==> config.mk <==
export PLATFORM = ihp-sg13g2
export DESIGN_NAME = robs_control_unit
export DESIGN_NICKNAME = d
export VERILOG_FILES = /design/src/rtl/robs_control_unit.sv
export SDC_FILE = /design/constraint.sdc
export NUM_CORES = 1
export LEC_CHECK = 0
export BUFFER_PORTS_ARGS = -buffer_cell sg13g2_buf_4
export CORE_AREA = 18 18 81 84
export DETAILED_ROUTE_END_ITERATION = 8
export DIE_AREA = 0 0 99 102
export GPL_TIMING_DRIVEN = 1
export SETUP_SLACK_MARGIN = 0.02
export SLEW_MARGIN = 40
export SYNTH_ARGS = -nofsm -noshare
export SYNTH_HDL_FRONTEND = slang
export SYNTH_SLANG_ARGS = --single-unit
==> constraint.sdc <==
create_clock -name clk -period 0.8 [get_ports clk]
set_input_delay 0.08 -clock clk [delete_from_list [all_inputs] [get_ports clk]]
set_output_delay 0.08 -clock clk [all_outputs]
set_load 0.005 [all_outputs]
==> src/rtl/robs_control_unit.sv <==
// Moore control FSM for the signed Robertson multiplier; drives the robs_datapath control word.
// Optional feature macro: ROBS_START_RESTART_EN (start while busy aborts and restarts at LOAD).
module robs_control_unit #(
  parameter int WIDTH = 8
) (
  input  logic        clk,
  input  logic        reset,
  input  logic        start,
  input  logic        zr,
  input  logic        zq,
  output logic [14:0] c,
  output logic        busy,
  output logic        done
);

  typedef enum logic [3:0] {
    IDLE,
    LOAD,
    INIT,
    TEST,
    ADD_IS,
    ADD_WB,
    SH_LD,
    SH,
    SH_WB,
    FIN
  } state_t;

  state_t state, next;
  logic   addsub_q;

  // zq fires on counter % 8 == 0, so the datapath counter must start on a multiple of 8
  if ((WIDTH % 8) != 0 || WIDTH < 8) begin : g_width_check
    $error("robs_control_unit: WIDTH must be a positive multiple of 8");
  end

  always_ff @(posedge clk or posedge reset) begin
    if (reset) begin
      state    <= IDLE;
      addsub_q <= 1'b0;
      done     <= 1'b0;
    end else begin
      state <= next;
      if (state == ADD_IS)
        addsub_q <= ~zq;
      done <= (state == FIN) && (next == IDLE);
    end
  end

  // The final iteration handles the sign bit, so ADD_IS subtracts when zq is set
  always_comb begin
    next = state;
    c    = '0;
    case (state)
      IDLE: begin
        if (start)
          next = LOAD;
      end
      LOAD: begin
        c[3:0] = 4'hF;
        next   = INIT;
      end
      INIT: begin
        c[8] = 1'b1;
        c[9] = 1'b1;
        next = TEST;
      end
      TEST: begin
        c[13] = 1'b1;
        next  = zr ? SH_LD : ADD_IS;
      end
      ADD_IS: begin
        c[10] = ~zq;
        next  = ADD_WB;
      end
      ADD_WB: begin
        c[10]  = addsub_q;
        c[5:4] = 2'd2;
        c[8]   = 1'b1;
        next   = SH_LD;
      end
      SH_LD: begin
        c[12] = 1'b1;
        next  = SH;
      end
      SH: begin
        c[11] = 1'b1;
        next  = SH_WB;
      end
      SH_WB: begin
        c[5:4] = 2'd1;
        c[6]   = 1'b1;
        c[8]   = 1'b1;
        c[9]   = 1'b1;
        next   = zq ? FIN : TEST;
      end
      FIN: begin
        c[14] = 1'b1;
        c[7]  = 1'b1;
        c[3]  = 1'b1;
        next  = IDLE;
      end
      default: next = IDLE;
    endcase
`ifdef ROBS_START_RESTART_EN
    if (start && state != IDLE && state != LOAD)
      next = LOAD;
`else
`endif
  end

  assign busy = (state != IDLE);

endmodule

==> impl_results.md, run 1 <==
* CP arrival at ~780 ps
* GRT Residual Overflow at 0
* Share of cells above drive strength 1 at between 50% and 60%
* DRT Metal2 WL at around 1000 um
* Clk slew on worst S/H paths at 40 ps
* DP HPWL at approximately 1500 um
* IO Count at 22
* R2r worst-path depth at 4
* GRT Resource Usage Total at ~2.8%
* Port bufs at 21
* Final max-slew violation count at 0
* # nets final at 97
* Largest net degree at the start of global routing at 7
* CP max FO at 6
* Simple-Gate Fraction of Synth Area at between 20% and 30%
* HP Class: in2reg
* Mapped Nets at 58
* Yosys top cell area share at between 30 and 40%
* CTS Buf Count at 3
* Flop and latch count out of synthesis at 6
* Yosys cell types at 22
* Critical path type: reg2out
* CTS tree: built
* H-tree depth at 1
* Layout Cells excl Fill at 90
* Crit-path max cell delay at 210 ps
* Worst Setup EP: c[10]
* Die Ht at between 100 and 150 um
* Power, Total at 2.096 mW
* Vias in the first global route at 435
* CTS root buffer: buf_2
* Critical-path cell list: buf_2, nor2_1, a21oi_1, nor3_2, buf_4
* WL/cell at approximately 22 um
* Via Count at between 400 and 500
* Predominant post-synthesis flop cell: dfrbpq_1
* First-pass GRT wire length at roughly 2900 um
* Cell taking the most area after synthesis: dfrbpq_1
* Drt total wl at around 1900 um
* Mapped Avg Cell Area at 15.06 um2
* Top cells by count, synth: dfrbpq_1 (6), nor2_1 (6), inv_1 (5)
* Worst setup path startpoint: state[0]
* Via-to-Cell Ratio at 4.989
* Fin Hold WS at 135.8 ps
* Maximum clock path buffer count at 2
* Number of synthesis warnings at 1
* Core ar. at between 4000 and 5000 um2
* Hold Vio Cnt, Final at 0
* RSZ-0062 raised after global routing: true
* Post-synthesis compound-gate area fraction at 7.273%
* Metal3 WL at ~880 um
* Critical R2R Capture: addsub_q
* Power per standard cell area at between 1500 and 2000 nW/um2
* First-pass DRT Iterations at 2
* Initial antenna violation count at 0
* Setup TNS at -465.7 ps
* Placed cells at 74
* Setup Viol. Count Final at 14
* F_max at around 1.2 GHz
* Top cells by area, synth: dfrbpq_1 (37%), buf_16 (11%), nor2_1 (5.5%)
* Crit path launch type: register
* Worst setup margin at -60.77 ps
* Row cnt at 17
* Synth Cell Area at 798.3 um2
* Mux contribution to synthesized area at under 10%
* Failing checks: setup timing
* Fin crit period at around 860 ps
* Peak VDD IR at approximately 16 mV
* Worst-skew pair later-pin latency at 140 ps
* Slowest CP cell: dfrbpq_2
* Final Skew at ~1.3 ps
* Max cap viols at 0
* Initial DRC Count at 36
* Outcome: complete, but fails checks
* Die Area at slightly above 10,000 um2
* GPL Wtd Cong at between 0.4 and 0.5
* Drt drc at 0
* Routed Metal4 length at ~16 um
* Max-fanout violation count at 0
* Relative slew slack at 93.24%
* Post-cts hold buffer count at 0
* Area delta synth->final at 58.86%
* N_diodes at 0
* Critical R2R Launch: state[3]
* Sequential element share of the synthesized area at a little under two fifths
* Xor and xnor area share after synthesis at under 10%
* Synthesized instance count at 53
* Die width at between 90 and 100 um
* Flop2flop setup slack at 0 ps
* Setup crit end kind: output port
* Worst EP required at roughly 720 ps
* Tapcell Cnt at 0
* Worst Tran Pin Value at around 170 ps
* Leak at ~180 nW
* Final ANT Viol Nets at 0
* # clock sinks at 6
* Period utilization at 107.6%
* Main combinational cell family by area after synthesis: simple AND/OR/NAND/NOR gates
* Initial Util at between 10% and 20%
==> cells in the final DEF, fill, tap and decap left out, types with 2 or more instances in the layout <==
cell type,instances
inv_1,4
nand2b_2,2
nand2_1,2
nor2_1,3
buf_2,6
dfrbpq_1,2
inv_2,2
dfrbpq_2,4
nand3b_1,2
buf_4,20
o21ai_1,4
nor2b_1,3
buf_8,4
nor3_2,4
nor2_2,4
buf_1,14
==> routing by layer <==
layer,part of all wire [%],vias to the layer above,track usage [%]
Metal1,-,243,-
Metal2,54,198,6.488
Metal3,45,8,4.794
Metal4,0.82,0,0
Metal5,0,-,0
==> flip-flops by register name, summed over array words and instances (netlist names) <==
name      cells
state         4
done          1
addsub_q      1
==> repair_timing <==
action | CTS | global route
endpoints found under the setup margin | 16 | 20
pin swaps | 6 | 7
gates cloned | 0 | 0
setup buffers | 9 | 5
resized for setup | 14 | 12
==> cell type report <==
type	instances	area [um2]
Timing Repair Buffer	41	513.5
Clock buffer	3	27.22
Multi-Input combinational cell	34	390.1
Inverter	6	36.29
Fill cell	277	2742
Sequential cell	6	301.2
==> where the power goes <==
part	switching, mW	internal (mW)	total [mW]
combinational	0.497	0.755	1.25
clock	0.0641	0.0735	0.138
sequential	0.101	0.605	0.706
total	0.662	1.43	2.10
==> worst min-delay path by stage <==
stage	endpoint	cells past startpoint	from
finish	state[3]	2	zq
global placement	state[3]	2	zq
detailed placement	state[3]	2	zq
global route	state[3]	2	zq
floorplan	state[3]	1	zq
CTS	state[3]	2	zq
==> cell families (layout without fill, tap and decap cells) <==
group                  count (synthesis)  in the layout
flip-flops                             6              6
AND/OR/NAND/NOR                       26             26
XOR/XNOR                               1              1
buffers and inverters                 13             50
AO/OA/AOI/OAI                          6              6
multiplexers                           1              1
==> critical path: cells and delay by family (launching register included) <==
kind / cells / cell delay [ps]
DFF: 1 / 210
and+or+nand+nor: 2 / 170
AOI/OAI and AO/OA: 1 / 50
buffers and inverters: 2 / 220
==> stage by stage <==
step	setup slack, ps	utilization [%]	instance area, um2
5_1_grt	-135.8	31.63	1268
6_report	-60.77	31.63	1268
3_5_place_dp	14.75	25.20	1011
3_3_place_gp	47.44	25.20	1011
4_1_cts	-53.22	28.78	1154
2_1_floorplan	53.78	-	798.3
Power figures use the tool's default switching activity.
==> run 2: changes to the inputs <==
--- a/config.mk
+++ b/config.mk
@@ -9,7 +9,8 @@
 export CORE_AREA = 18 18 81 84
 export DETAILED_ROUTE_END_ITERATION = 8
 export DIE_AREA = 0 0 99 102
-export GPL_TIMING_DRIVEN = 1
+export GPL_TIMING_DRIVEN = 0
+export MAX_ROUTING_LAYER = Metal4
 export SETUP_SLACK_MARGIN = 0.02
 export SLEW_MARGIN = 40
 export SYNTH_ARGS = -nofsm -noshare
==> constraint.sdc (replaced) <==
create_clock -name clk -period 1.1 [get_ports clk]
set_input_delay 0.11 -clock clk [delete_from_list [all_inputs] [get_ports clk]]
set_output_delay 0.11 -clock clk [all_outputs]
set_load 0.005 [all_outputs]
==> impl_results.md, run 2 (synthesized netlist as in run 1, its figures left out) <==
* F_max at slightly below 1 GHz
* Die Area at a little over 10,000 um2
* Vias in the first global route at 393
* WL/cell at 21.20 um
* Initial antenna violation count at 0
* H-tree depth at 1
* Max cap viols at 0
* Tapcell Cnt at 0
* Max reg flops at 4
* HP Class: in2reg
* Power per standard cell area at between 1000 and 1500 nW/um2
* Peak VDD IR at ~4.5 mV
* Critical R2R Launch: state[0]
* Crit path launch type: register
* Fin crit period at 1023 ps
* Row cnt at 17
* Die width at just under 100 um
* Final Instance Area at about 1200 um2
* Setup TNS at 0 ps
* Most flop-heavy register: state
* CTS Buf Count at 3
* R2r worst-path depth at 7
* IO Count at 22
* Drt drc at 0
* Maximum clock path buffer count at 2
* Placed cells at just under 80
* Flop2flop setup slack at between 150 and 200 ps
* RSZ-0062 raised after global routing: true
* Port bufs at 21
* Hold Crit Start: zq
* Leak at 184.7 nW
* Area delta synth->final at 54.77%
* N_diodes at 0
* Final ANT Viol Nets at 0
* Outcome: finished clean
* Most frequent cells in the layout: buf_4 (23), buf_1 (8), inv_1 (5)
* Worst Tran Pin Value at between 150 and 200 ps
* Worst hold stages at 2
* Via-to-Cell Ratio at 4.810
* First-pass GRT wire length at ~2800 um
* Setup crit end kind: output port
* Critical path type: reg2out
* Final max-slew violation count at 0
* Power, Total at between 1.5 and 2 mW
* CP arrival at slightly above 900 ps
* Drt total wl at between 1500 and 2000 um
* Worst-skew pair later-pin latency at 150 ps
* Core ar. at roughly 4000 um2
* Die Ht at ~100 um
* Placed standard-cell area at 1125 um2
* Commonest non-fill, non-tap cell in the layout: buf_4
* Fill count at 270
* GPL Wtd Cong at slightly above 0.6
* Post-cts hold buffer count at 0
* Max-fanout violation count at 0
* Hold Crit Endpoint: state[3]
* CP max FO at 8
* Worst EP required at 990 ps
* Setup Viol. Count Final at 0
* Period utilization at between 90% and 100%
* Initial Util at approximately a fifth
* DP HPWL at about 1400 um
* CTS root buffer: buf_2
* Largest net degree at the start of global routing at 9
* Initial DRC Count at 43
* GRT Resource Usage Total at 3.600%
* Via Count at about 400
* Final Skew at roughly 2.6 ps
* Relative slew slack at ~93%
* GRT Residual Overflow at 0
* # clock sinks at 6
* Hold Vio Cnt, Final at 0
* First-pass DRT Iterations at 4
* Clk slew on worst S/H paths at 40 ps
* CTS tree: built
* Layout Cells excl Fill at between 80 and 90
* Critical R2R Capture: state[3]
* Top Registers: state (4), addsub_q (1), done (1)
* Share of cells above drive strength 1 at 47.62%
* # nets final at 91
==> run 2: how the worst max path moves through the flow <==
stage / from / endpoint / slack, ps / cells after the start
2_1_floorplan: state[3] / addsub_q / 350 / 3
6_report: state[1] / c[8] / 80 / 6
3_3_place_gp: state[1] / c[14] / 260 / 5
3_5_place_dp: state[0] / c[14] / 80 / 6
5_1_grt: state[1] / c[8] / 9 / 6
4_1_cts: state[2] / c[14] / 20 / 6
==> run 2: power breakdown <==
| part | total (mW) | switching (mW) | internal [mW] |
|---|---|---|---|
| logic | 0.956 | 0.336 | 0.619 |
| registers | 0.486 | 0.0530 | 0.433 |
| clock network | 0.105 | 0.0515 | 0.0536 |
==> run 2: worst max-delay path, stage by stage, from the launching register on <==
cell and delay (ps):
dfrbpq_2 200, buf_16 80, buf_8 80, nand2b_2 130, or2_1 130, nand3_1 50, buf_4 100
==> run 2: metal layers <==
metal	vias to the layer above	wire (um)	share of wire, %	GRT usage, %
Metal1	230	-	-	-
Metal2	170	981	55	6.958
Metal3	4	787	44	3.790
Metal4	0	12	0.67	0
Metal5	-	0	0	-
==> run 2: repair_timing <==
item                                   4_1_cts  5_1_grt
endpoints found under the hold margin        0        0
pin swaps                                    2        4
gates cloned                                 0        0
setup endpoints to repair                   12       15
resized for setup                            9        5
setup buffers                                2        4
==> run 2: stage by stage <==
stage               worst slack (ps)  util, %  hold WS (ps)
floorplan                      353.8        -         234.4
CTS                            18.93    29.82         174.1
global route                   8.949    30.81         162.9
detailed placement             77.18    28.05         317.4
finish                         76.50    30.81         172.3
global placement               255.2    27.51         309.3
==> run 2: final cells by class <==
type                    instances  area (um2)  area share (%)
clock buffers                   3       27.22           2.203
multi-input cells              34       346.6           28.05
flip-flops and latches          6       297.6           24.08
inverters                       6       34.47           2.790
repair buffers                 30       401.0           32.45
plain buffers                   5       128.8           10.43
==> run 3: changes to the inputs <==
--- a/config.mk
+++ b/config.mk
@@ -6,10 +6,10 @@
 export NUM_CORES = 1
 export LEC_CHECK = 0
 export BUFFER_PORTS_ARGS = -buffer_cell sg13g2_buf_4
+export CAP_MARGIN = 15
 export CORE_AREA = 18 18 81 84
 export DETAILED_ROUTE_END_ITERATION = 8
 export DIE_AREA = 0 0 99 102
-export GPL_TIMING_DRIVEN = 0
 export MAX_ROUTING_LAYER = Metal4
 export SETUP_SLACK_MARGIN = 0.02
 export SLEW_MARGIN = 40
==> impl_results.md, run 3 (synthesized netlist as in run 1, its figures left out) <==
* Outcome: finished clean
* Most frequent cells in the layout: buf_4 (21), dfrbpq_1 (6), inv_1 (5), nor2_1 (5)
* Peak VDD IR at about 6.3 mV
* Max-fanout violation count at 0
* CTS Buf Count at 3
* CTS root buffer: buf_2
* GRT Residual Overflow at 0
* WL/cell at 21.34 um
* First-pass GRT wire length at between 2000 and 2500 um
* Post-cts hold buffer count at 0
* Final ANT Viol Nets at 0
* Initial Util at around a fifth
* Drt total wl at 1558 um
* Port bufs at 21
* Critical path type: reg2out
* Worst setup margin at between 100 and 150 ps
* FF+latch area at 293.9 um2
* Stages on worst setup path at 5
* Fill count at 300
* Crit-path max cell delay at approximately 240 ps
* Critical-path cell list: buf_2, nand2b_2, or2_1, nand3_1, buf_4
* Die Ht at roughly 100 um
* Metal3 WL at between 700 and 800 um
* R2r worst-path depth at 4
* Power per standard cell area at 1180 nW/um2
* Flop2flop setup slack at ~230 ps
* Multi-input logic area at ~330 um2
* Vias in the first global route at roughly 400
* Largest net degree at the start of global routing at 9
* Worst EP required at between 900 and 1000 ps
* Setup TNS at 0 ps
* Number of setup buffers added after CTS at 0
* Share of cells above drive strength 1 at about 40%
* # nets final at 80
* Setup crit end kind: output port
* Die width at slightly below 100 um
* DRT Metal2 WL at 771 um
* Switching fraction of total power at a little under a third
* GPL Wtd Cong at between 0.6 and 0.7
* Row cnt at 17
* Final Skew at around 2.4 ps
* Tapcell Cnt at 0
* Relative slew slack at between 90 and 100%
* Worst Setup EP: c[8]
* Routed Metal4 length at about 6 um
* Maximum clock path buffer count at 2
* Power, Total at between 1 and 1.5 mW
* Crit path launch type: register
* IO Count at 22
* Comb pwr share at 49.5%
* Top Registers: state (4), addsub_q (1), done (1)
* N_diodes at 0
* H-tree depth at 1
* # clock sinks at 6
* Max Used Layer: Metal4
* First-pass DRT Iterations at 4
* F_max at a little over 1 GHz
* Die Area at ~10,000 um2
* Initial antenna violation count at 0
* Final max-slew violation count at 0
* Largest delay share family, worst path: simple AND/OR/NAND/NOR gates
* CP arrival at roughly 870 ps
* Worst Tran Pin Value at between 150 and 200 ps
* Critical R2R Launch: state[2]
* CP max FO at 6
* Fin crit period at around 1000 ps
* Max reg flops at 4
* Setup WS pre-CTS at 211.7 ps
* Area delta synth->final at 27.05%
* Period utilization at roughly 89%
* Leak at roughly 190 nW
* Setup Viol. Count Final at 0
* Clock power frac at under 10%
* Internal at approximately 840 uW
* RSZ-0062 raised after global routing: false
* Core ar. at 4010 um2
* Max cap viols at 0
* Commonest non-fill, non-tap cell in the layout: buf_4
* Most flop-heavy register: state
* Worst-skew pair later-pin latency at ~140 ps
* Worst hold stages at 2
* Hold Vio Cnt, Final at 0
* Via Count at approximately 370
* GRT Resource Usage Total at approximately 3.3%
* Clk slew on worst S/H paths at roughly 30 ps
* Flop pwr share at a little over two fifths
* DP HPWL at 1377 um
* Slowest CP cell: dfrbpq_1
* Crit path buffers/inverters at 2
* Post-cts repair resize count at 0
* Critical R2R Capture: addsub_q
* Initial DRC Count at 16
* CTS tree: built
* HP Class: in2reg
* Drt drc at 0
* Worst setup path startpoint: state[2]
* Via-to-Cell Ratio at between 5 and 6
* Net Switching at roughly 360 uW
-- run 3: cell count changes in the layout (fill, tap and decap cells not counted), moves of 2 or more --
cell      delta
nor2_2       -2
buf_16       -2
buf_8        -2
dfrbpq_2     -2
buf_4        -2
nor2_1       +2
dfrbpq_1     +2
buf_1        -6
-- run 3: worst reg2reg max path, stage by stage, from the launching register on --
cell      delay (ps)
dfrbpq_1         240
buf_2            130
nand2b_2          80
nor3_1           120
mux2_1           180
-- run 3: power groups by stage --
stage / combinational [mW] / sequential (mW) / clock, mW
final: 0.592 / 0.508 / 0.0972
after global routing: 0.669 / 0.520 / 0.110
after CTS: 0.601 / 0.508 / 0.100
after detailed placement: 0.601 / 0.509 / 0
after global placement: 0.594 / 0.505 / 0
after floorplan: 0.513 / 0.474 / 0
-- run 3: how the worst min path moves through the flow --
stage               endpoint  slack [ps]  startpoint
finish              state[3]         170          zq
global route        state[3]         160          zq
CTS                 state[3]         170          zq
detailed placement  state[3]         320          zq
global placement    addsub_q         310    addsub_q
floorplan           state[3]         230          zq
-- run 3: per-layer routing --
metal	track usage [%]	vias to the layer above
Metal1	-	208
Metal2	5.642	157
Metal3	4.088	2
Metal4	0	0
Metal5	-	-
-- run 3: metrics by stage --
step                hold slack [ps]  instance area [um2]  cells  utilization (%)
floorplan                     234.4                798.3     53                -
global placement              312.0                981.6     70            24.48
detailed placement            316.8                981.6     70            24.48
CTS                           167.3                 1009     73            25.16
global route                  157.0                 1014     73            25.29
finish                        171.7                 1014     73            25.29
-- run 3: final cells by class --
cell class,instances,share of cell area (%)
sequential,6,28.98
inverter,6,3.399
clock buffer,3,2.683
multi-input combinational,34,32.56
timing repair buffer,24,32.38
